--- config.mk ---
export PLATFORM = asap7
export DESIGN_NAME = gray_mem_arb
export DESIGN_NICKNAME = d
export VERILOG_FILES = /design/src/rtl/gray_mem_pkg.sv /design/src/rtl/arb_rr2.sv /design/src/rtl/gray_mem_arb.sv
export SDC_FILE = /design/constraint.sdc
export NUM_CORES = 1
export LEC_CHECK = 0
export BUFFER_PORTS_ARGS = -buffer_cell BUFx2_ASAP7_75t_R
export CAP_MARGIN = 20
export CORE_MARGIN = 1
export CORE_UTILIZATION = 43
export CORNER = TC
export CTS_BUF_LIST = BUFx8_ASAP7_75t_R
export DETAILED_ROUTE_END_ITERATION = 8
export GPL_TIMING_DRIVEN = 0
export PLACE_DENSITY = 0.95
export SYNTH_ARGS = -nofsm -noshare
export SYNTH_HDL_FRONTEND = slang
export SYNTH_SLANG_ARGS = --single-unit
export TNS_END_PERCENT = 30
--- constraint.sdc ---
# times in ps, capacitances in fF
create_clock -name clk -period 470 [get_ports clk]
set_clock_uncertainty 5 [all_clocks]
set_input_delay 23.5 -clock clk [delete_from_list [all_inputs] [get_ports clk]]
set_output_delay 23.5 -clock clk [all_outputs]
set_load 1 [all_outputs]
--- src/rtl/gray_mem_pkg.sv ---
// Shared types and constants for the grayscale image SRAM arbiter.
// Sized for a 128x128 frame of 8-bit pixels.
package gray_mem_pkg;

    localparam int ADDR_W_DEF = 14;
    localparam int DATA_W_DEF = 8;
    localparam int IMG_W      = 128;
    localparam int IMG_PIXELS = IMG_W * IMG_W;

    typedef enum logic [1:0] {
        OWN_NONE = 2'd0,
        OWN_M0   = 2'd1,
        OWN_M1   = 2'd2
    } owner_t;

endpackage

--- src/rtl/arb_rr2.sv ---
// Two-way round-robin pick with burst hold and m1 lock masking.
// Purely combinational; returns the candidate owner for this cycle.
module arb_rr2
    import gray_mem_pkg::*;
#(
    parameter int MAX_BURST = 9
) (
    input  logic       en,
    input  logic       req0,
    input  logic       req1,
    input  logic       lock,
    input  logic [1:0] owner,
    input  logic [1:0] last,
    input  logic [3:0] burst_cnt,
    output logic [1:0] cand
);

    localparam logic [3:0] BURST_MAX = 4'(MAX_BURST);

    logic req1_eff;
    logic hold_ok;
    owner_t pick;

    assign req1_eff = req1 & ~lock;
    assign hold_ok  = (burst_cnt < BURST_MAX);

    // Hold for the current owner wins before the round-robin tie-break.
    always_comb begin
        pick = OWN_NONE;
        if (!en) begin
            pick = OWN_NONE;
        end else if (owner == OWN_M0 && req0 && hold_ok) begin
            pick = OWN_M0;
        end else if (owner == OWN_M1 && req1_eff && hold_ok) begin
            pick = OWN_M1;
        end else if (req0 && req1_eff) begin
            pick = (last == OWN_M0) ? OWN_M1 : OWN_M0;
        end else if (req0) begin
            pick = OWN_M0;
        end else if (req1_eff) begin
            pick = OWN_M1;
        end
    end

    assign cand = pick;

endmodule

--- src/rtl/gray_mem_arb.sv ---
// Host/LBP arbiter for the single-port 16K x 8 gray image SRAM.
// Holds owner, burst count, last winner and read-return tag; muxes SRAM signals.
module gray_mem_arb
    import gray_mem_pkg::*;
#(
    parameter int ADDR_W    = ADDR_W_DEF,
    parameter int DATA_W    = DATA_W_DEF,
    parameter int MAX_BURST = 9
) (
    input  logic              clk,
    input  logic              rst_n,
    input  logic              m0_req,
    input  logic              m0_we,
    input  logic [ADDR_W-1:0] m0_addr,
    input  logic [DATA_W-1:0] m0_wdata,
    input  logic              m0_lock,
    output logic              m0_gnt,
    output logic              m0_rvalid,
    input  logic              m1_req,
    input  logic [ADDR_W-1:0] m1_addr,
    output logic              m1_gnt,
    output logic              m1_rvalid,
    output logic [DATA_W-1:0] rdata,
    output logic              mem_cs,
    output logic              mem_we,
    output logic [ADDR_W-1:0] mem_addr,
    output logic [DATA_W-1:0] mem_wdata,
    input  logic [DATA_W-1:0] mem_rdata
);

    localparam logic [3:0] BURST_MAX = 4'(MAX_BURST);

    logic       arb_en;
    owner_t     owner;
    owner_t     last;
    owner_t     rtag;
    logic [3:0] burst_cnt;
    logic [1:0] cand_bits;
    owner_t     cand;
    logic       cand_rd;

    arb_rr2 #(.MAX_BURST(MAX_BURST)) u_arb (
        .en        (arb_en),
        .req0      (m0_req),
        .req1      (m1_req),
        .lock      (m0_lock),
        .owner     (owner),
        .last      (last),
        .burst_cnt (burst_cnt),
        .cand      (cand_bits)
    );

    assign cand = owner_t'(cand_bits);

    always_comb begin
        m0_gnt    = 1'b0;
        m1_gnt    = 1'b0;
        mem_cs    = 1'b0;
        mem_we    = 1'b0;
        mem_addr  = '0;
        mem_wdata = '0;
        cand_rd   = 1'b0;
        case (cand)
            OWN_M0: begin
                m0_gnt    = 1'b1;
                mem_cs    = 1'b1;
                mem_we    = m0_we;
                mem_addr  = m0_addr;
                mem_wdata = m0_wdata;
                cand_rd   = ~m0_we;
            end
            OWN_M1: begin
                m1_gnt   = 1'b1;
                mem_cs   = 1'b1;
                mem_addr = m1_addr;
                cand_rd  = 1'b1;
            end
            default: ;
        endcase
    end

    // Saturating count lets a solo owner stream forever yet yield at once when the other side asks.
    always_ff @(posedge clk or negedge rst_n) begin
        if (!rst_n) begin
            arb_en    <= 1'b0;
            owner     <= OWN_NONE;
            last      <= OWN_M1;
            rtag      <= OWN_NONE;
            burst_cnt <= '0;
        end else begin
            arb_en <= 1'b1;
            owner  <= cand;
            rtag   <= cand_rd ? cand : OWN_NONE;
            if (cand == OWN_NONE) begin
                burst_cnt <= '0;
            end else if (cand == owner) begin
                burst_cnt <= (burst_cnt >= BURST_MAX) ? BURST_MAX : burst_cnt + 4'd1;
            end else begin
                burst_cnt <= 4'd1;
            end
            if (cand != OWN_NONE) begin
                last <= cand;
            end
        end
    end

    assign m0_rvalid = (rtag == OWN_M0);
    assign m1_rvalid = (rtag == OWN_M1);
    assign rdata     = mem_rdata;

endmodule

* Word level (Yosys, flattened, before mapping)
Cells that the tools add are included.
** Storage, ports and cells
- Output and inout bits :: 36
- Word-level logic and storage cells :: 45
- Register bits :: 11
** Cells by class
- Add/subtract/negate cells :: 1
- Eq/ne operators :: 8
- Bitwise operators :: 3
- Multiplexer cells :: 18
- Reductions and logical operators :: 8
- Order comparisons :: 2
** Operators with widths (number)
- $pmux 14 s2 :: 1
- $mux 2 :: 8
- $mux 4 :: 3
- $eq 2x1->1 const B :: 4
- $mux 8 :: 1
- $eq 2x2->1 const B :: 3
- $logic_and 1x1->1 :: 5
- $add 4x1->4 const B :: 1
- $ge 4x4->1 const B :: 1
- $lt 4x4->1 const B :: 1
- $mux 1 :: 4
- $eq 2x2->1 :: 1
- $logic_not 2->1 :: 1
- $not 1->1 :: 2
- $pmux 1 s2 :: 1
- $reduce_bool 2->1 :: 1
- $reduce_or 2->1 :: 1
- $and 1x1->1 :: 1

* Longest topological paths before layout
Gate-level depths: netlist of run 1.
- Depth in word-level cells :: 11
- Depth in mapped cells :: 7

* Modules after synthesis
From an unflattened synthesis of run 1, not the netlist that was laid out.
** Unflattened totals
- Cell total of the unflattened synthesis :: 98
- Area, all modules :: 12.364 sq um
** Modules (own cells, without submodules)
- gray_mem_arb :: times used 1, cells an instance 84, area each 10.935 sq um
- arb_rr2 :: times used 1, cells an instance 14, area each 1.429 sq um

* Worst setup path after synthesis of run 1
No wires, ideal clock.
- Path type :: flip-flop to flip-flop
- From :: register burst_cnt[0]
- To :: register burst_cnt[2]
- Cell stages (with the launch flop) :: 8
- Slack :: 177.3 ps
- Path buffers :: 1
- Required time :: 440.6 ps
- Clock period less this slack :: 292.7 ps
- Library setup time :: 24.4 ps
- Arrival :: 263.3 ps
- Cell sequence :: DFFASRHQNx1 -> AO31x2 -> AND5x1 -> AOI211x1 -> AO21x1 -> BUFx3 -> XNOR2x1 -> AND5x1
** On the way
- Word-level cells in the longest chain between the ends :: 8
- Elaborated cells between the ends (all ways) :: 13
** Ends and longest elaborated chain
- start, declared :: RTL line gray_mem_arb.sv:37 : logic [3:0] burst_cnt;
- start signal, assigned :: RTL line gray_mem_arb.sv:97 : burst_cnt <= (burst_cnt >= BURST_MAX) ? BURST_MAX : burst_cnt + 4'd1;
- $lt 4x4->1 :: RTL line arb_rr2.sv:25 : assign hold_ok = (burst_cnt < BURST_MAX);
- $logic_and 1x1->1 :: RTL line arb_rr2.sv:34 : end else if (owner == OWN_M1 && req1_eff && hold_ok) begin
- $mux 2 :: RTL line arb_rr2.sv:34
- $mux 2 :: RTL line arb_rr2.sv:32 : end else if (owner == OWN_M0 && req0 && hold_ok) begin
- $mux 2 :: RTL line arb_rr2.sv:30 : if (!en) begin
- $eq 2x2->1 :: RTL line gray_mem_arb.sv:96 : end else if (cand == owner) begin
- $mux 4 :: RTL line gray_mem_arb.sv:96
- $mux 4 * :: RTL line gray_mem_arb.sv:94 : if (cand == OWN_NONE) begin
Every way passes the cells marked *; elsewhere a longest branch is shown, timed or not.
A chain may end at the register's enable or synchronous reset.

* Worst setup path after layout of run 1
- From :: register burst_cnt[0]
- To :: output mem_addr[8]
** On the way
- Word-level cells in the longest chain between the ends :: 7
- Elaborated cells between the ends (all ways) :: 9
** Ends and longest elaborated chain
- $lt 4x4->1 * :: RTL line arb_rr2.sv:25
- $logic_and 1x1->1 :: RTL line arb_rr2.sv:34
- $mux 2 :: RTL line arb_rr2.sv:34
- $mux 2 * :: RTL line arb_rr2.sv:32
- $mux 2 * :: RTL line arb_rr2.sv:30
- $eq 2x2->1 / $eq 2x1->1 (equally long branches) :: RTL line gray_mem_arb.sv:63 : case (cand)
- $pmux 14 s2 * :: RTL line gray_mem_arb.sv:63
- end, declared :: RTL line gray_mem_arb.sv:26 : output logic [ADDR_W-1:0] mem_addr,
Marks and branches as above.

==> flow_metrics.env, run 1 <==
export IMPL_dp_slack_ps=144
export IMPL_post_route_util_pct=74.5
export IMPL_cts_sinks=10
export IMPL_vias=1189
export IMPL_crit_path_end="mem_addr[8]"
export IMPL_reg2reg_slack_ps=161
export IMPL_slew_headroom_pct=83.7
export IMPL_cts_tree="done"
export IMPL_start_util_pct=44.4
export IMPL_cellLeakagePower_nw=15.9
export IMPL_status="finished clean"
export IMPL_peakVddDrop_v=0.00343
export IMPL_die_h_um=7.24
export IMPL_netlist_instances=86
export IMPL_setup_tns_ps=0
export IMPL_detail_route_wl_per_cell_um=1.63
export IMPL_start_kind="flip-flop"
export IMPL_placementRows=19
export IMPL_routabilityCongestion=0.586
export IMPL_path_cells="AO31x2 -> AND5x1 -> AOI211x1 -> AO21x1 -> BUFx3 -> BUFx3 -> AO22x1 -> BUFx2"
export IMPL_yosysMostFrequentCell="AND2x2"
export IMPL_reg2regPathDepth=7
export IMPL_critical_path_startpoint="burst_cnt[0]"
export IMPL_slew_violations=0
export IMPL_regToRegStartpoint="burst_cnt[0]"
export IMPL_synth_cell_types=25
export IMPL_rsz0062_at_grt="no"
export IMPL_clock_fmax_mhz=2670
export IMPL_worst_pin_slew_ps=52.0
export IMPL_r2r_end="burst_cnt[2]"
export IMPL_drc_errors=0
export IMPL_grt_overflow_total=0
export IMPL_cts_max_level=1
export IMPL_end_kind="output port"
export IMPL_yosysTopAreaCell="DFFASRHQNx1"
export IMPL_synth_main_ff_cell="DFFASRHQNx1"
export IMPL_period_share_pct=79.7
export IMPL_track_usage_pct=8.58
export IMPL_total_power_w=0.0000927
export IMPL_maxCapViolations=0
export IMPL_crit_slowest_cell="DFFASRHQNx1"
export IMPL_yosys_top_cells_area="DFFASRHQNx1, AO22x1, AND2x2"
export IMPL_grt_max_degree=12
export IMPL_cts_root_buf="BUFx8"
export IMPL_hold_violations=0
export IMPL_antennaDiodeCount=0
export IMPL_numCtsBuffers=3
export IMPL_core_sq_um=26.6
export IMPL_cts_buffer_depth=2
export IMPL_drtPass1Iterations=2
export IMPL_dpl_hpwl_um=308
export IMPL_nFillCells=140
export IMPL_crit_family="compound AO/OA/AOI/OAI gates"
export IMPL_synth_seq_cells=10
export IMPL_yosysSeqAreaShare_pct=32.1
export IMPL_nets=230
export IMPL_ios=86
export IMPL_hold_path_class="in2reg"
export IMPL_setup_viol=0
export IMPL_postCtsSetupRepairBufs=0
export IMPL_synth_async_reset_ratio_pct=100
export IMPL_syn_cell_area_sq_um=11.8
export IMPL_grt_pass1_vias=1353
export IMPL_synthTopCellsByCount="AND2x2, AO22x1, DFFASRHQNx1"
export IMPL_viasPerCell=5.48
export IMPL_crit_buf_inv=3
export IMPL_worstSetupPathType="reg2out"
export IMPL_arrival_ps=346
export IMPL_routed_wirelength_um=354
export IMPL_max_stage_delay_ps=73
export IMPL_clk_latency_ps=42
export IMPL_worst_slack_ps=95.6
export IMPL_grt_pass1_wl_um=559
export IMPL_critical_path_required_ps=442
export IMPL_crit_path_max_fanout=10
export IMPL_die_area_sq_um=52.4
export IMPL_die_w_um=7.24
export IMPL_syn_area_per_cell_sq_um=0.137
export IMPL_io_buffers=77
export IMPL_min_period_ps=374
export IMPL_drive_gt1_share_pct=68.7
export IMPL_worst_path_most_repeated_cell="BUFx3"
export IMPL_worstSetupPathDepth=8
export IMPL_p_per_area_mw_per_mm2=4680
export IMPL_areaGrowthSynthToFinish_pct=67.8
export IMPL_ant_nets=0
export IMPL_ys_warn_count=1
export IMPL_path_clk_slew_ps=11
export IMPL_netlist_area_leader_share_pct=32.1
export IMPL_drt_iter0_drc=13
-- power breakdown --
| group | internal [W] | total (W) | switching, W |
|---|---|---|---|
| Sequential | 0.0000196 | 0.0000212 | 0.00000163 |
| Combinational | 0.0000191 | 0.0000329 | 0.0000137 |
| Clock | 0.0000287 | 0.0000386 | 0.00000999 |
-- worst register-to-register path, stage delays in order (launching register included) --
cell and delay, ps:
DFFASRHQNx1 73, AO31x2 33, AND5x1 49, AOI211x1 15
AO21x1 25, BUFx3 26, XNOR2x1 22, AND5x1 44
-- flip-flops by register name, summed over array words and instances (netlist names) --
signal	cells
owner	2
arb_en	1
last	2
burst_cnt	4
rtag	1
-- through the flow --
step | hold slack (ps) | instance area (sq um) | std cells
3_3_place_gp | 20.7 | 19.0 | 211
2_1_floorplan | -8.17 | 12.2 | 96
4_1_cts | 2.52 | 19.8 | 217
6_report | 2.10 | 19.8 | 217
3_5_place_dp | 21.6 | 19.0 | 211
5_1_grt | 2.89 | 19.8 | 217
-- cell type report --
cell class / instances / area [sq um] / area share (%)
Timing Repair Buffer: 79 / 5.76 / 29.1
Multi-Input combinational cell: 53 / 6.58 / 33.2
Sequential cell: 10 / 3.79 / 19.1
Tie cell: 11 / 0.481 / 2.43
Clock buffer: 4 / 0.700 / 3.53
Tap cell: 38 / 1.11 / 5.59
Inverter: 9 / 0.394 / 1.99
Buffer: 13 / 1.01 / 5.08
-- how the worst min path moves through the flow --
stage	end	from	cells past startpoint
after floorplan	last[1]	rst_n	0
after global placement	burst_cnt[2]	rst_n	1
after detailed placement	burst_cnt[2]	rst_n	1
after CTS	rtag[0]	m0_we	3
after global routing	rtag[0]	m0_we	3
final	rtag[0]	m0_we	3
-- layer usage --
layer  GRT usage [%]  wire length (um)  up-vias
M2              12.1                88      569
M3              16.0               155      119
M4              9.10                74       40
M7                 0                 0        -
M5              5.90                35        0
M1                 -                 -      461
M6                 0                 0        0
-- cell families after synthesis --
family	Yosys count	share of synthesized area (%)
xor gates and xnor gates	6	8.40
AOI/OAI and AO/OA	24	27.4
other	1	0.370
buffers and inverters	22	11.9
DFF	10	32.1
and+or+nand+nor	23	19.9
-- cell usage in the layout, fill, tap and decap left out, types with 4 or more instances in the layout --
master       count
AO22x1          10
BUFx2           88
BUFx3            4
AND2x2          12
BUFx8            4
INVx1            9
AO22x2           4
TIEHIx1         11
AO21x1           4
DFFASRHQNx1     10
-- repair_timing --
action                                  CTS  global route
hold buffers                              2             0
gates resized for setup                   0             0
endpoints found under the hold margin    10             0
endpoints found under the setup margin    0             0
(Power assumes the default switching activity.)
==> run 2: changes to the inputs <==
CORE_UTILIZATION = 36   (was 43)
PLACE_DENSITY = 0.9   (was 0.95)
clock period = 327 ps   (was 470 ps; I/O delays follow)
==> run 2 against run 1 <==
Net effect:
- the flow now finishes with violations (negative setup slack)
- largest power group is now combinational logic
- highest routed layer unchanged
- final cell count grew 4.6%
- critical path type unchanged
- die area grew 14%
- critical path depth is the same
- setup slack lost 96 ps
- flip-flop and latch count is the same
- worst hold slack is essentially flat
==> flow_metrics.env, run 2 (synthesis results as in run 1) <==
export IMPL_arrival_ps=306
export IMPL_regMostFlops="burst_cnt"
export IMPL_failed_checks="negative setup slack"
export IMPL_clk_latency_ps=42
export IMPL_grt_max_degree=12
export IMPL_routabilityCongestion=0.591
export IMPL_path_clk_slew_ps=11
export IMPL_crit_path_max_fanout=6
export IMPL_numCtsBuffers=3
export IMPL_antennaDiodeCount=0
export IMPL_routed_wirelength_um=375
export IMPL_grt_overflow_total=0
export IMPL_cts_max_level=1
export IMPL_start_kind="flip-flop"
export IMPL_worstSetupPathType="reg2out"
export IMPL_maxCapViolations=0
export IMPL_min_period_ps=327
export IMPL_track_usage_pct=7.95
export IMPL_drc_errors=0
export IMPL_largest_reg_flops=4
export IMPL_cts_tree="done"
export IMPL_timing_hold_ws_ps=2.09
export IMPL_core_sq_um=30.6
export IMPL_vias=1237
export IMPL_period_share_pct=100
export IMPL_drt_iter0_drc=2
export IMPL_end_kind="output port"
export IMPL_r2r_end="burst_cnt[2]"
export IMPL_reg2reg_slack_ps=18
export IMPL_drtPass1Iterations=2
export IMPL_cellLeakagePower_nw=19.1
export IMPL_crit_path_end="mem_addr[6]"
export IMPL_dpl_hpwl_um=315
export IMPL_fin_area_sq_um=21.4
export IMPL_die_h_um=7.73
export IMPL_setup_viol=3
export IMPL_reg2regPathDepth=7
export IMPL_hold_violations=0
export IMPL_viasPerCell=5.45
export IMPL_regToRegStartpoint="burst_cnt[3]"
export IMPL_drive_gt1_share_pct=74.9
export IMPL_critical_path_startpoint="burst_cnt[3]"
export IMPL_die_w_um=7.73
export IMPL_worst_slack_ps=-0.209
export IMPL_areaGrowthSynthToFinish_pct=81.2
export IMPL_p_per_area_mw_per_mm2=6060
export IMPL_top_regs="burst_cnt x4, last x2, owner x2"
export IMPL_mostFrequentLayoutCell="BUFx2"
export IMPL_post_route_util_pct=69.9
export IMPL_grt_pass1_vias=1361
export IMPL_slew_violations=0
export IMPL_grt_pass1_wl_um=593
export IMPL_peakVddDrop_v=0.00375
export IMPL_slew_headroom_pct=84.6
export IMPL_dp_slack_ps=13.2
export IMPL_hold_path_class="in2async"
export IMPL_final_cell_mix="BUFx2, BUFx3, AND2x2"
export IMPL_io_buffers=77
export IMPL_ant_nets=0
export IMPL_dp_cells=213
export IMPL_fin_cells=227
export IMPL_clock_fmax_mhz=3060
export IMPL_worst_pin_slew_ps=49.1
export IMPL_detail_route_wl_per_cell_um=1.65
export IMPL_start_util_pct=38.6
export IMPL_status="finished, violations left"
export IMPL_cts_buffer_depth=2
export IMPL_dpl_instance_area_sq_um=19.0
export IMPL_critical_path_required_ps=306
export IMPL_cts_sinks=10
export IMPL_placementRows=20
export IMPL_rsz0062_at_grt="yes"
export IMPL_die_area_sq_um=59.7
export IMPL_ios=86
export IMPL_nets=239
export IMPL_cts_root_buf="BUFx8"
run 2: cell count changes in the layout (fill, tap and decap cells not counted), sizes merged:
cell,before,now
BUF,96,104
run 2: worst min path at each step:
| stage | from | end | slack, ps | depth (start not counted) |
|---|---|---|---|---|
| after floorplan | rst_n | last[1] | -15 | 0 |
| after global placement | rst_n | burst_cnt[1] | 13 | 1 |
| after detailed placement | rst_n | burst_cnt[0] | 14 | 1 |
| after CTS | rst_n | burst_cnt[0] | 3 | 3 |
| after global routing | rst_n | burst_cnt[0] | 2 | 3 |
| final | rst_n | burst_cnt[0] | 2 | 3 |
run 2: repair_timing:
item                                    4_1_cts  5_1_grt
cloned                                        1        0
gates resized for setup                      30        2
hold buffers                                  3        0
endpoints found under the setup margin       24       23
pin swaps                                     2        2
endpoints found under the hold margin        11        0
setup buffers                                 3        4
run 2: layout make-up:
type / instances / area, sq um
inverters: 9 / 0.408
fillers: 153 / 9.21
repair buffers: 88 / 6.85
flip-flops and latches: 10 / 3.79
plain buffers: 13 / 1.33
multi-input cells: 53 / 6.85
well taps: 40 / 1.17
clock buffers: 3 / 0.525
tie cells: 11 / 0.481
run 2: layer usage:
layer | routed length, um | GRT usage (%)
M6 | 0 | 0
M2 | 107 | 13.4
M5 | 30 | 4.22
M4 | 74 | 8.06
M3 | 162 | 14.2
M7 | 0 | 0
run 2: metrics by stage:
stage	setup TNS (ps)	total power, W
after detailed placement	0	0.0000777
after floorplan	0	0.0000566
after global routing	-170	0.000134
final	-0.362	0.000130
after CTS	-204	0.000129
after global placement	0	0.0000768
run 2: critical path, cell delays in order (launching register included):
cell and delay [ps]:
DFFASRHQNx1 65, AO31x2 35, AND5x2 36, AOI211x1 12, AO21x1 28, BUFx6f 22, BUFx6f 20, AO22x2 25
BUFx3 18
run 2: where the power goes:
group	switching, W	total (W)	internal [W]
Clock	0.0000121	0.0000431	0.0000310
Combinational	0.0000219	0.0000563	0.0000344
Sequential	0.00000209	0.0000303	0.0000282
Total	0.0000361	0.000130	0.0000936
